**src/rtl/crossing_sequencer.sv**
```systemverilog
// Pelican-crossing sequencer: car/pedestrian lamp controller driven by a pedestrian push button.
// Latency: the button edge reaches the pending latch 4 cycles after request rises; lamps are registered.
// No backpressure: request is a raw asynchronous level, and presses that arrive while pedestrians are served are dropped.
//
// Ports:
//   clk_100MHz        sole clock, rising edge
//   reset             asynchronous active-low reset
//   request           raw pedestrian button (asynchronous)
//   car_red/amber/green, pedestrian_red/green   registered lamp drives
//   ped_wait          pedestrian request latched and waiting to be served
//   phase             current state code (debug)
module crossing_sequencer #(
  parameter int TICK_DIV    = 100000000,
  parameter int T_MIN_GREEN = 10,
  parameter int T_AMBER     = 3,
  parameter int T_ALL_RED   = 1,
  parameter int T_WALK      = 8,
  parameter int T_CLEAR     = 4
) (
  input  logic       clk_100MHz,
  input  logic       reset,
  input  logic       request,
  output logic       car_red,
  output logic       car_amber,
  output logic       car_green,
  output logic       pedestrian_red,
  output logic       pedestrian_green,
  output logic       ped_wait,
  output logic [2:0] phase
);

  localparam int T_MAX_A = (T_MIN_GREEN > T_AMBER) ? T_MIN_GREEN : T_AMBER;
  localparam int T_MAX_B = (T_ALL_RED > T_WALK) ? T_ALL_RED : T_WALK;
  localparam int T_MAX_C = (T_MAX_A > T_MAX_B) ? T_MAX_A : T_MAX_B;
  localparam int T_MAX   = (T_MAX_C > T_CLEAR) ? T_MAX_C : T_CLEAR;

  localparam int PW = (TICK_DIV > 1) ? $clog2(TICK_DIV) : 1;
  // One spare bit above max(T_*) so the saturating count in CAR_GREEN
  // always sits strictly above every threshold it is compared against.
  localparam int TW = $clog2(T_MAX + 1) + 1;

  localparam logic [PW-1:0] PRESC_LAST = PW'(TICK_DIV - 1);

  typedef enum logic [2:0] {
    CAR_GREEN = 3'd0,
    CAR_AMBER = 3'd1,
    ALL_RED1  = 3'd2,
    PED_WALK  = 3'd3,
    PED_CLEAR = 3'd4,
    ALL_RED2  = 3'd5
  } state_t;

  state_t        state, state_d;
  logic [PW-1:0] presc, presc_d;
  logic [TW-1:0] tick_cnt, tick_d;
  logic          pending, pending_d;
  logic          sync1, sync2, sync3, edge_q;
  logic          tick_wrap;
  logic          accept;

  // Next-state, counter and pending-latch computation.
  always_comb begin
    tick_wrap = (presc == PRESC_LAST);
    state_d   = state;

    case (state)
      CAR_GREEN: if (pending && (tick_cnt >= TW'(T_MIN_GREEN))) state_d = CAR_AMBER;
      CAR_AMBER: if (tick_wrap && (tick_cnt == TW'(T_AMBER - 1)))   state_d = ALL_RED1;
      ALL_RED1:  if (tick_wrap && (tick_cnt == TW'(T_ALL_RED - 1))) state_d = PED_WALK;
      PED_WALK:  if (tick_wrap && (tick_cnt == TW'(T_WALK - 1)))    state_d = PED_CLEAR;
      PED_CLEAR: if (tick_wrap && (tick_cnt == TW'(T_CLEAR - 1)))   state_d = ALL_RED2;
      ALL_RED2:  if (tick_wrap && (tick_cnt == TW'(T_ALL_RED - 1))) state_d = CAR_GREEN;
      default:   state_d = CAR_GREEN;
    endcase

    // Every state entry restarts both counters, so a state of T ticks
    // lasts exactly T*TICK_DIV cycles.
    if (state_d != state) begin
      presc_d = '0;
      tick_d  = '0;
    end else if (tick_wrap) begin
      presc_d = '0;
      // Only CAR_GREEN can run past its threshold; hold at all-ones there.
      tick_d  = (tick_cnt == '1) ? tick_cnt : tick_cnt + 1'b1;
    end else begin
      presc_d = presc + 1'b1;
      tick_d  = tick_cnt;
    end

    // Presses count only before the pedestrians are committed to; the
    // state used here is the pre-transition one.
    accept = edge_q && ((state == CAR_GREEN) || (state == CAR_AMBER) || (state == ALL_RED1));

    if ((state_d == PED_WALK) && (state != PED_WALK)) begin
      pending_d = 1'b0;
    end else if (accept) begin
      pending_d = 1'b1;
    end else begin
      pending_d = pending;
    end
  end

  // State, counters, synchronizer and lamps. Lamps are decoded from the
  // next state so they change on the same edge as the state register.
  always_ff @(posedge clk_100MHz or negedge reset) begin
    if (!reset) begin
      state            <= CAR_GREEN;
      presc            <= '0;
      tick_cnt         <= '0;
      pending          <= 1'b0;
      sync1            <= 1'b0;
      sync2            <= 1'b0;
      sync3            <= 1'b0;
      edge_q           <= 1'b0;
      car_red          <= 1'b0;
      car_amber        <= 1'b0;
      car_green        <= 1'b1;
      pedestrian_red   <= 1'b1;
      pedestrian_green <= 1'b0;
    end else begin
      state            <= state_d;
      presc            <= presc_d;
      tick_cnt         <= tick_d;
      pending          <= pending_d;
      // sync1/sync2 resolve metastability; sync3 is the edge detector history.
      sync1            <= request;
      sync2            <= sync1;
      sync3            <= sync2;
      edge_q           <= sync2 & ~sync3;
      car_green        <= (state_d == CAR_GREEN);
      car_amber        <= (state_d == CAR_AMBER);
      car_red          <= (state_d != CAR_GREEN) && (state_d != CAR_AMBER);
      pedestrian_green <= (state_d == PED_WALK) || ((state_d == PED_CLEAR) && !tick_d[0]);
      pedestrian_red   <= (state_d != PED_WALK) && (state_d != PED_CLEAR);
    end
  end

  assign ped_wait = pending;
  assign phase    = state;

endmodule

```
**config.mk**
```make
export PLATFORM = asap7
export DESIGN_NAME = crossing_sequencer
export DESIGN_NICKNAME = d
export VERILOG_FILES = /design/src/rtl/crossing_sequencer.sv
export SDC_FILE = /design/constraint.sdc
export NUM_CORES = 1
export LEC_CHECK = 0
export BUFFER_PORTS_ARGS = -buffer_cell BUFx2_ASAP7_75t_R
export CAP_MARGIN = 15
export CORE_MARGIN = 1
export CORE_UTILIZATION = 26
export CORNER = TC
export CTS_CLUSTER_DIAMETER = 8
export DETAILED_ROUTE_END_ITERATION = 6
export GPL_TIMING_DRIVEN = 0
export HOLD_SLACK_MARGIN = 5.0
export PLACE_DENSITY = 0.47
export SYNTH_ARGS = -nofsm -noshare
export SYNTH_HDL_FRONTEND = slang
export SYNTH_SLANG_ARGS = --single-unit
```
**constraint.sdc**
```tcl
# times in ps, capacitances in fF
create_clock -name clk_100MHz -period 490 [get_ports clk_100MHz]
set_input_delay 98 -clock clk_100MHz [delete_from_list [all_inputs] [get_ports clk_100MHz]]
set_output_delay 98 -clock clk_100MHz [all_outputs]
set_load 2 [all_outputs]
```
==> results of run 1 <==
[layout by cell type (no fill, tap or decap)]
cell type,synthesis,final
BUFx4,0,5
OA211x2,3,3
BUFx3,2,2
AO21x1,7,7
DFFASRHQNx1,45,45
OR2x2,14,14
NOR2x1,7,7
NOR3x1,1,1
TIEHIx1,1,45
NAND3x1,3,3
INVx1,28,28
AND3x1,21,21
AO221x1,1,1
OAI21x1,10,10
OR3x1,22,22
AND3x2,1,1
XOR2x2,6,6
BUFx2,10,22
BUFx10,0,2
OA21x2,3,3
NAND2x1,21,21
AND5x1,3,3
AND4x1,9,9
AND2x2,8,8
OR5x1,10,10
OR4x1,8,8
XNOR2x2,3,3
[report_power, final]
| group | internal [mW] | total, mW | switching, mW |
|---|---|---|---|
| combinational | 0.000493 | 0.00531 | 0.00479 |
| sequential | 0.0654 | 0.0655 | 0.000125 |
| clock | 0.0376 | 0.0731 | 0.0355 |
| total | 0.103 | 0.144 | 0.0404 |
[area by class of cell]
cell class                      count  area (um^2)  area share, %
Tie cell                           45         1.97           4.74
Tap cell                           84         2.45           5.89
Timing Repair Buffer               11        0.802           1.93
Buffer                             12        0.904           2.18
Sequential cell                    45         17.1           41.1
Inverter                           28         1.22           2.95
Multi-Input combinational cell    161         16.2           38.9
Clock buffer                        8        0.991           2.39
[per-stage QoR]
step | hold WS (ps) | instance area, um^2 | worst slack (ps) | cells | power [mW]
after floorplan | 46.6 | 37.3 | 62.5 | 291 | 0.0705
after global placement | 47.0 | 40.6 | 42.2 | 386 | 0.0730
after detailed placement | 47.5 | 40.6 | 40.8 | 386 | 0.0730
after CTS | 36.3 | 41.6 | 37.4 | 394 | 0.147
after global routing | 33.3 | 41.6 | 27.8 | 394 | 0.150
final | 38.2 | 41.6 | 39.1 | 394 | 0.144
[logic make-up (layout without fill, tap and decap cells)]
logic type	after synthesis	in the layout	share of synthesized area (%)
simple gates	128	128	34.3
compound gates	24	24	7.29
buf+inv	40	59	6.02
xor+xnor	9	9	4.08
other cells	1	45	0.124
flops	45	45	48.2
[worst paths after layout]
| check | from | endpoint | slack [ps] | cells past startpoint |
|---|---|---|---|---|
| hold reg to reg | sync1 | sync2 | 46 | 1 |
| max in group asynchronous | reset | car_green | 327 | 1 |
| setup reg to reg | presc[0] | presc[24] | 39 | 9 |
| min in group asynchronous | reset | presc[6] | 74 | 1 |
| hold / removal | request | sync1 | 38 | 1 |
| setup / recovery | presc[0] | presc[24] | 39 | 9 |
[synthesized netlist by cell type]
master,n
AND2x2,8
AND3x2,1
BUFx2,10
AO21x1,7
OR4x1,8
XOR2x2,6
BUFx3,2
NAND2x1,21
AND4x1,9
AND3x1,21
DFFASRHQNx1,45
NOR2x1,7
OA21x2,3
AO221x1,1
OA211x2,3
TIEHIx1,1
AND5x1,3
OR2x2,14
XNOR2x2,3
OAI21x1,10
OR5x1,10
INVx1,28
OR3x1,22
NOR3x1,1
NAND3x1,3
[routing by layer]
layer	global-route usage [%]	share of wire (%)
M7	0	0
M4	1.31	5.1
M3	9.93	51
M5	1.00	1.0
M6	0	0
M2	10.7	42
==> results.yml, run 1 <==
timing:
  tns_ps: 0
  fmax_ghz: 2.22
  rsz0062_at_grt: "false"
  worst_clock_skew_ps: 4.89
  fin_crit_sh_pct: 92.0
  hold_viol: 0
  worst_pin_slew_ps: 202
  period_needed_ps: 451
  finalSetupViolCount: 0
  slew_headroom_pct: 37.0
  maxSlewViolCount: 0
cells_and_area:
  layout.nets: 312
  antennaDiodeCount: 0
  top_register: "presc"
  largest_reg_flops: 27
  fin_util_pct: 31.6
  areaGrowthSynthToFinish_pct: 17.4
  nFillCells: 657
  drive_above_1_share_pct: 22.3
clocking:
  cts_tree: "built"
  root_buffer: "BUFx4"
  path_clk_slew_ps: 26
  insertion_delay_ps: 58
  cts_buffers: 5
  holdBufCountCts: 0
  clock_path_buffers: 2
  ctsHtreeMaxLevel: 2
  numClockSinks: 45
  cts_setup_buffers: 0
  post_cts_resized: 0
critical_path:
  crit_chain: "OR4x1, BUFx3, OR5x1, OR5x1, BUFx3, OR3x1, OR3x1, XOR2x2, AND3x2"
  start_kind: "flop"
  crit_required_ps: 532
  worst-path-buf-inv: 2
  cp_top_family: "simple AND/OR/NAND/NOR gates"
  path_max_fanout: 8
  crit_path_top_delay_cell: "DFFASRHQNx1"
  end_kind: "flop"
  worstPathArrival_ps: 493
  worstSetupPathType: "reg2reg"
  cpPeakStageDelay_ps: 78
routing:
  routedWlPerCell_um: 1.71
  wl_um: 672
  routed-via-count: 2410
  wl_m2_um: 282
  ant_nets: 0
  drt_pass1_iterations: 2
  route.m4.wl_um: 34
  routed-wl-m3_um: 346
  drc: 0
  via_per_inst: 6.12
  drtIter0Drc: 21
job:
  timing.max_cap.violations: 0
synthesis:
  netlist_instances: 247
  seq_area_frac_synth_pct: 48.2
  yosys_register_bits: 45
  synth_area_leader_cell: "DFFASRHQNx1"
  synth_top_area_share_pct: 48.2
  syn_avg_cell_area_um2: 0.143
  synth.distinct_cells: 25
  synth_area_leaders: "DFFASRHQNx1 (48%), OR3x1 (5.4%), AND3x1 (5.2%)"
  synth.cell_area_um2: 35.4
  yosys_warnings: 1
global_route:
  grt_pass1_wl_mm: 1.11
  grt_usage_pct: 4.72
  grt_max_degree: 46
  grt_pass1_vias: 2320
  grt_overflow: 0
floorplanning:
  die_x_um: 13.7
  core_area_um2: 132
  die_area_um2: 187
  rows: 42
  die_h_um: 13.7
  io_pins: 12
  start_util_pct: 26.9
power_and_ir_drop:
  cellPowerDensity_nw_per_um2: 3460
  vdd_ir_drop_max_mv: 1.27
  leakagePower_nw: 31.1
min_path:
  hold_class: "in2reg"
outcome:
  status: "finished clean"
placement:
  routabilityCongestion: 0.552
  place_hpwl_um: 482
  port_buffers: 11
Power figures use the tool's default switching activity.
==> run 2, diff against run 1 <==
Settings changed: ABC_AREA from default to 1, CORE_UTILIZATION 26 to 60, PLACE_DENSITY 0.47 to 0.84.
==> results.yml, run 2 <==
outcome:
  status: "finished clean"
timing:
  period_needed_ps: 385
  rsz0062_at_grt: "false"
  hold_viol: 0
  worst_pin_slew_ps: 203
  fin_crit_sh_pct: 78.5
  whs_ps: 35.0
  fin_ws_ps: 105
  slew_headroom_pct: 36.5
  finalSetupViolCount: 0
  maxSlewViolCount: 0
  worst_clock_skew_ps: 5.54
  tns_ps: 0
  fmax_ghz: 2.60
floorplanning:
  die_area_um2: 102
  start_util_pct: 62.5
  die_h_um: 10.1
  rows: 29
  die_x_um: 10.1
  core_area_um2: 63.0
  io_pins: 12
power_and_ir_drop:
  leakagePower_nw: 36.3
  vdd_ir_drop_max_mv: 1.19
  total_power_mw: 0.134
  cellPowerDensity_nw_per_um2: 2990
clocking:
  cts_tree: "built"
  clock_path_buffers: 2
  cts_setup_buffers: 0
  cts_buffers: 5
  holdBufCountCts: 0
  root_buffer: "BUFx2"
  post_cts_resized: 0
  ctsHtreeMaxLevel: 2
  path_clk_slew_ps: 40
  insertion_delay_ps: 56
  numClockSinks: 45
cells_and_area:
  largest_reg_flops: 27
  fin_util_pct: 70.9
  drive_above_1_share_pct: 26.1
  instances_no_fill: 391
  antennaDiodeCount: 0
  areaGrowthSynthToFinish_pct: 13.4
  fin_area_um2: 44.7
  layout.nets: 335
  top_register: "presc"
  layout_common_cells: "DFFASRHQNx1 (45), TIEHIx1 (45), INVx1 (40)"
  nFillCells: 325
synthesis:
  synth_area_leader_cell: "DFFASRHQNx1"
  synth.distinct_cells: 31
  yosys_register_bits: 45
  synth_top_flop_cell: "DFFASRHQNx1"
  netlist_instances: 270
  synth.cell_area_um2: 39.4
  synth_commonest_cells: "DFFASRHQNx1 (45), INVx1 (40), NAND2x1 (33)"
  synth_top_area_share_pct: 43.3
  yosys_warnings: 1
  synth_async_sr_flop_share_pct: 100
  yosysMostFrequentCell: "DFFASRHQNx1"
  seq_area_frac_synth_pct: 43.3
  syn_avg_cell_area_um2: 0.146
  synth_area_leaders: "DFFASRHQNx1 (43%), NAND2x1 (7.3%), NOR2x2 (5.9%)"
critical_path:
  worstSetupPathType: "reg2reg"
  worstPathArrival_ps: 424
  crit_chain: "INVx3, NAND2x1, NOR2x1, NAND2x1, NOR2x2, NAND2x2, OAI21x1, NAND3x1, AOI21x1, NOR2x2, NAND2x2, BUFx12f, NOR2x2"
  r2r_slack_ps: 105
  start_kind: "flop"
  crit_path_top_delay_cell: "DFFASRHQNx1"
  end_kind: "flop"
  crit_required_ps: 529
  worst-r2r-cell-count: 13
  r2r_end: "presc[13]"
  cpPeakStageDelay_ps: 86
  worstSetupPathDepth: 13
  crit_path_frequent_cell: "NOR2x2"
  r2r_start: "presc[24]"
  worst-path-buf-inv: 2
  cp_top_family: "simple AND/OR/NAND/NOR gates"
  path_max_fanout: 10
global_route:
  grt_overflow: 0
  grt_pass1_wl_um: 965
  grt_max_degree: 46
  grt_usage_pct: 7.32
  grt_pass1_vias: 2275
placement:
  port_buffers: 11
  place_hpwl_um: 415
  routabilityCongestion: 0.524
  placed_cells: 383
  dpl_cell_area_um2: 43.8
  dpl_worst_slack_ps: 119
routing:
  wl_um: 541
  ant_nets: 0
  drc: 0
  routedWlPerCell_um: 1.38
  drt_pass1_iterations: 3
  routed-via-count: 2280
  drtIter0Drc: 34
  via_per_inst: 5.83
min_path:
  holdPathEnd: "sync1"
  hp-start: "request"
  hold_depth: 1
  hold_class: "in2reg"
job:
  timing.max_cap.violations: 0
-- run 2: routing by layer --
| metal | GRT usage [%] | routed length, um | up-vias |
|---|---|---|---|
| M6 | 0 | 0 | 0 |
| M7 | 0 | 0 | - |
| M5 | 1.69 | 9 | 0 |
| M3 | 16.8 | 297 | 82 |
| M4 | 2.19 | 43 | 11 |
| M1 | - | - | 921 |
| M2 | 14.6 | 190 | 1266 |
-- run 2: worst max path at each step --
stage,start,endpoint,slack [ps]
after floorplan,presc[24],presc[13],148
after global placement,presc[24],presc[13],118
after detailed placement,presc[24],presc[20],119
after CTS,presc[24],presc[15],109
after global routing,presc[24],presc[18],90
final,presc[24],presc[13],105
-- run 2: power by group --
group	internal [mW]	switching, mW	total, mW
logic	0.000444	0.00481	0.00528
registers	0.0650	0.000138	0.0652
clock network	0.0294	0.0337	0.0632
-- run 2: layout make-up --
class / count / area, um^2 / area share (%)
Sequential cell: 45 / 17.1 / 38.2
Tie cell: 45 / 1.97 / 4.41
Inverter: 45 / 2.07 / 4.64
Buffer: 3 / 0.496 / 1.11
Timing Repair Buffer: 11 / 0.802 / 1.80
Multi-Input combinational cell: 176 / 19.7 / 44.2
Tap cell: 58 / 1.69 / 3.79
Clock buffer: 8 / 0.846 / 1.89
-- run 2: kinds of logic (layout without fill, tap and decap cells) --
logic type	count (synthesis)	in the layout	share of synthesized area, %
DFF	45	45	43.3
xor gates and xnor gates	12	12	4.89
and+or+nand+nor	144	144	39.6
AOI/OAI and AO/OA	20	20	5.59
buffers and inverters	48	67	6.51
other	1	45	0.111
==> run 3, diff against run 2 <==
Clock period 490 ps to 380 ps, I/O delays scaled along.
==> results.yml, run 3 (same netlist as run 2, synthesis figures left out) <==
outcome:
  status: "finished clean"
placement:
  port_buffers: 11
  routabilityCongestion: 0.524
  dpl_worst_slack_ps: 9.41
  place_hpwl_um: 415
cells_and_area:
  antennaDiodeCount: 0
  areaGrowthSynthToFinish_pct: 15.8
  nFillCells: 318
  layout.nets: 346
  multiInputGateArea_um2: 19.7
  largest_reg_flops: 27
  top_register: "presc"
  layout_common_cells: "DFFASRHQNx1 (45), TIEHIx1 (45), INVx1 (40)"
  ff_latch_area_um2: 17.1
  drive_above_1_share_pct: 28.5
  fin_util_pct: 72.4
critical_path:
  r2r_slack_ps: 12
  r2r_end: "presc[13]"
  r2r_start: "presc[24]"
  worst-path-buf-inv: 2
  cpPeakStageDelay_ps: 75
  crit_required_ps: 419
  crit_path_top_delay_cell: "DFFASRHQNx1"
  crit_chain: "BUFx3, NOR2x1, AND2x2, NAND2x1, NOR2x1, NAND2x1, OAI21x1, NAND3x1, AOI21x1, NOR2x2, NAND2x2, BUFx12f, NOR2x2"
  cp_top_family: "simple AND/OR/NAND/NOR gates"
  worstPathArrival_ps: 407
  worstSetupPathType: "reg2reg"
  start_kind: "flop"
  worst-r2r-cell-count: 13
  cp-startpoint: "presc[24]"
  end_kind: "flop"
  path_max_fanout: 10
timing:
  worst_pin_slew_ps: 207
  period_needed_ps: 368
  fin_crit_sh_pct: 96.8
  finalSetupViolCount: 0
  slew_headroom_pct: 35.2
  whs_ps: 12.6
  worst_clock_skew_ps: 5.70
  fin_ws_ps: 12.2
  fmax_ghz: 2.72
  maxSlewViolCount: 0
  hold_viol: 0
min_path:
  hp-start: "request"
  hold_depth: 1
  holdPathEnd: "sync1"
  hold_class: "in2reg"
clocking:
  cts_buffers: 5
  clock_path_buffers: 2
  holdBufCountCts: 0
  path_clk_slew_ps: 41
  cts_tree: "built"
  ctsHtreeMaxLevel: 2
  post_cts_resized: 0
  root_buffer: "BUFx2"
  numClockSinks: 45
  insertion_delay_ps: 56
floorplanning:
  core_area_um2: 63.0
  die_x_um: 10.1
  die_area_um2: 102
  die_h_um: 10.1
  rows: 29
  start_util_pct: 62.5
  io_pins: 12
power_and_ir_drop:
  vdd_ir_drop_max_mv: 1.53
  pwr-share-seq_pct: 48.5
  p_int_mw: 0.122
  combPwrFrac_pct: 4.0
  p_sw_mw: 0.0507
  leakagePower_nw: 38.6
  cellPowerDensity_nw_per_um2: 3790
  pwr-share-clk_pct: 47.5
  swShare_pct: 29.3
routing:
  routed-via-count: 2380
  routedWlPerCell_um: 1.40
  drtIter0Drc: 47
  ant_nets: 0
  drt_pass1_iterations: 3
  drc: 0
  wl_um: 561
  via_per_inst: 5.92
global_route:
  grt_max_degree: 46
  grt_pass1_vias: 2280
  grt_overflow: 0
  grt_usage_pct: 7.33
  grt_pass1_wl_um: 964
job:
  timing.max_cap.violations: 0
[run 3: cell count changes in the layout (fill, tap and decap cells not counted), sizes merged]
| cell | change |
|---|---|
| BUF | +11 |
[run 3: power groups by stage]
stage	clock network [mW]	registers, mW	logic (mW)
after floorplan	0	0.0873	0.00361
after global placement	0	0.0873	0.00661
after detailed placement	0	0.0873	0.00668
after CTS	0.0825	0.0840	0.00669
after global routing	0.0865	0.0840	0.00755
final	0.0822	0.0840	0.00686
[run 3: worst max path at each step]
stage | depth (start not counted) | slack, ps | end
floorplan | 13 | 38 | presc[13]
global placement | 13 | 8 | presc[13]
detailed placement | 13 | 9 | presc[20]
CTS | 12 | 2 | presc[15]
global route | 13 | -3 | presc[18]
finish | 13 | 12 | presc[13]
[run 3: area by class of cell]
class                      instances  share of cell area (%)
tie                               45                    4.31
timing repair buffer              22                    3.87
multi-input combinational        176                    43.2
tap                               58                    3.71
buffer                             3                    1.09
inverter                          45                    4.54
clock buffer                       8                    1.85
sequential                        45                    37.4
[run 3: what timing repair did]
action | in CTS | in global routing
setup endpoints to repair | 4 | 21
setup buffers | 2 | 9
pin swaps | 0 | 2
[run 3: per-stage QoR]
step	instance area, um^2	TNS, ps	power, mW	instances
after floorplan	41.3	0	0.0909	314
after global placement	43.8	0	0.0939	383
after detailed placement	43.8	0	0.0940	383
after CTS	44.8	0	0.173	393
after global routing	45.6	-9.25	0.178	402
final	45.6	0	0.173	402
[run 3: layer usage]
layer | GRT usage [%] | up-vias | routed length, um
M7 | 0 | - | 0
M6 | 0 | 0 | 0
M5 | 1.69 | 0 | 9
M4 | 2.19 | 13 | 38
M3 | 16.9 | 82 | 313
M2 | 14.6 | 1342 | 200
M1 | - | 943 | -
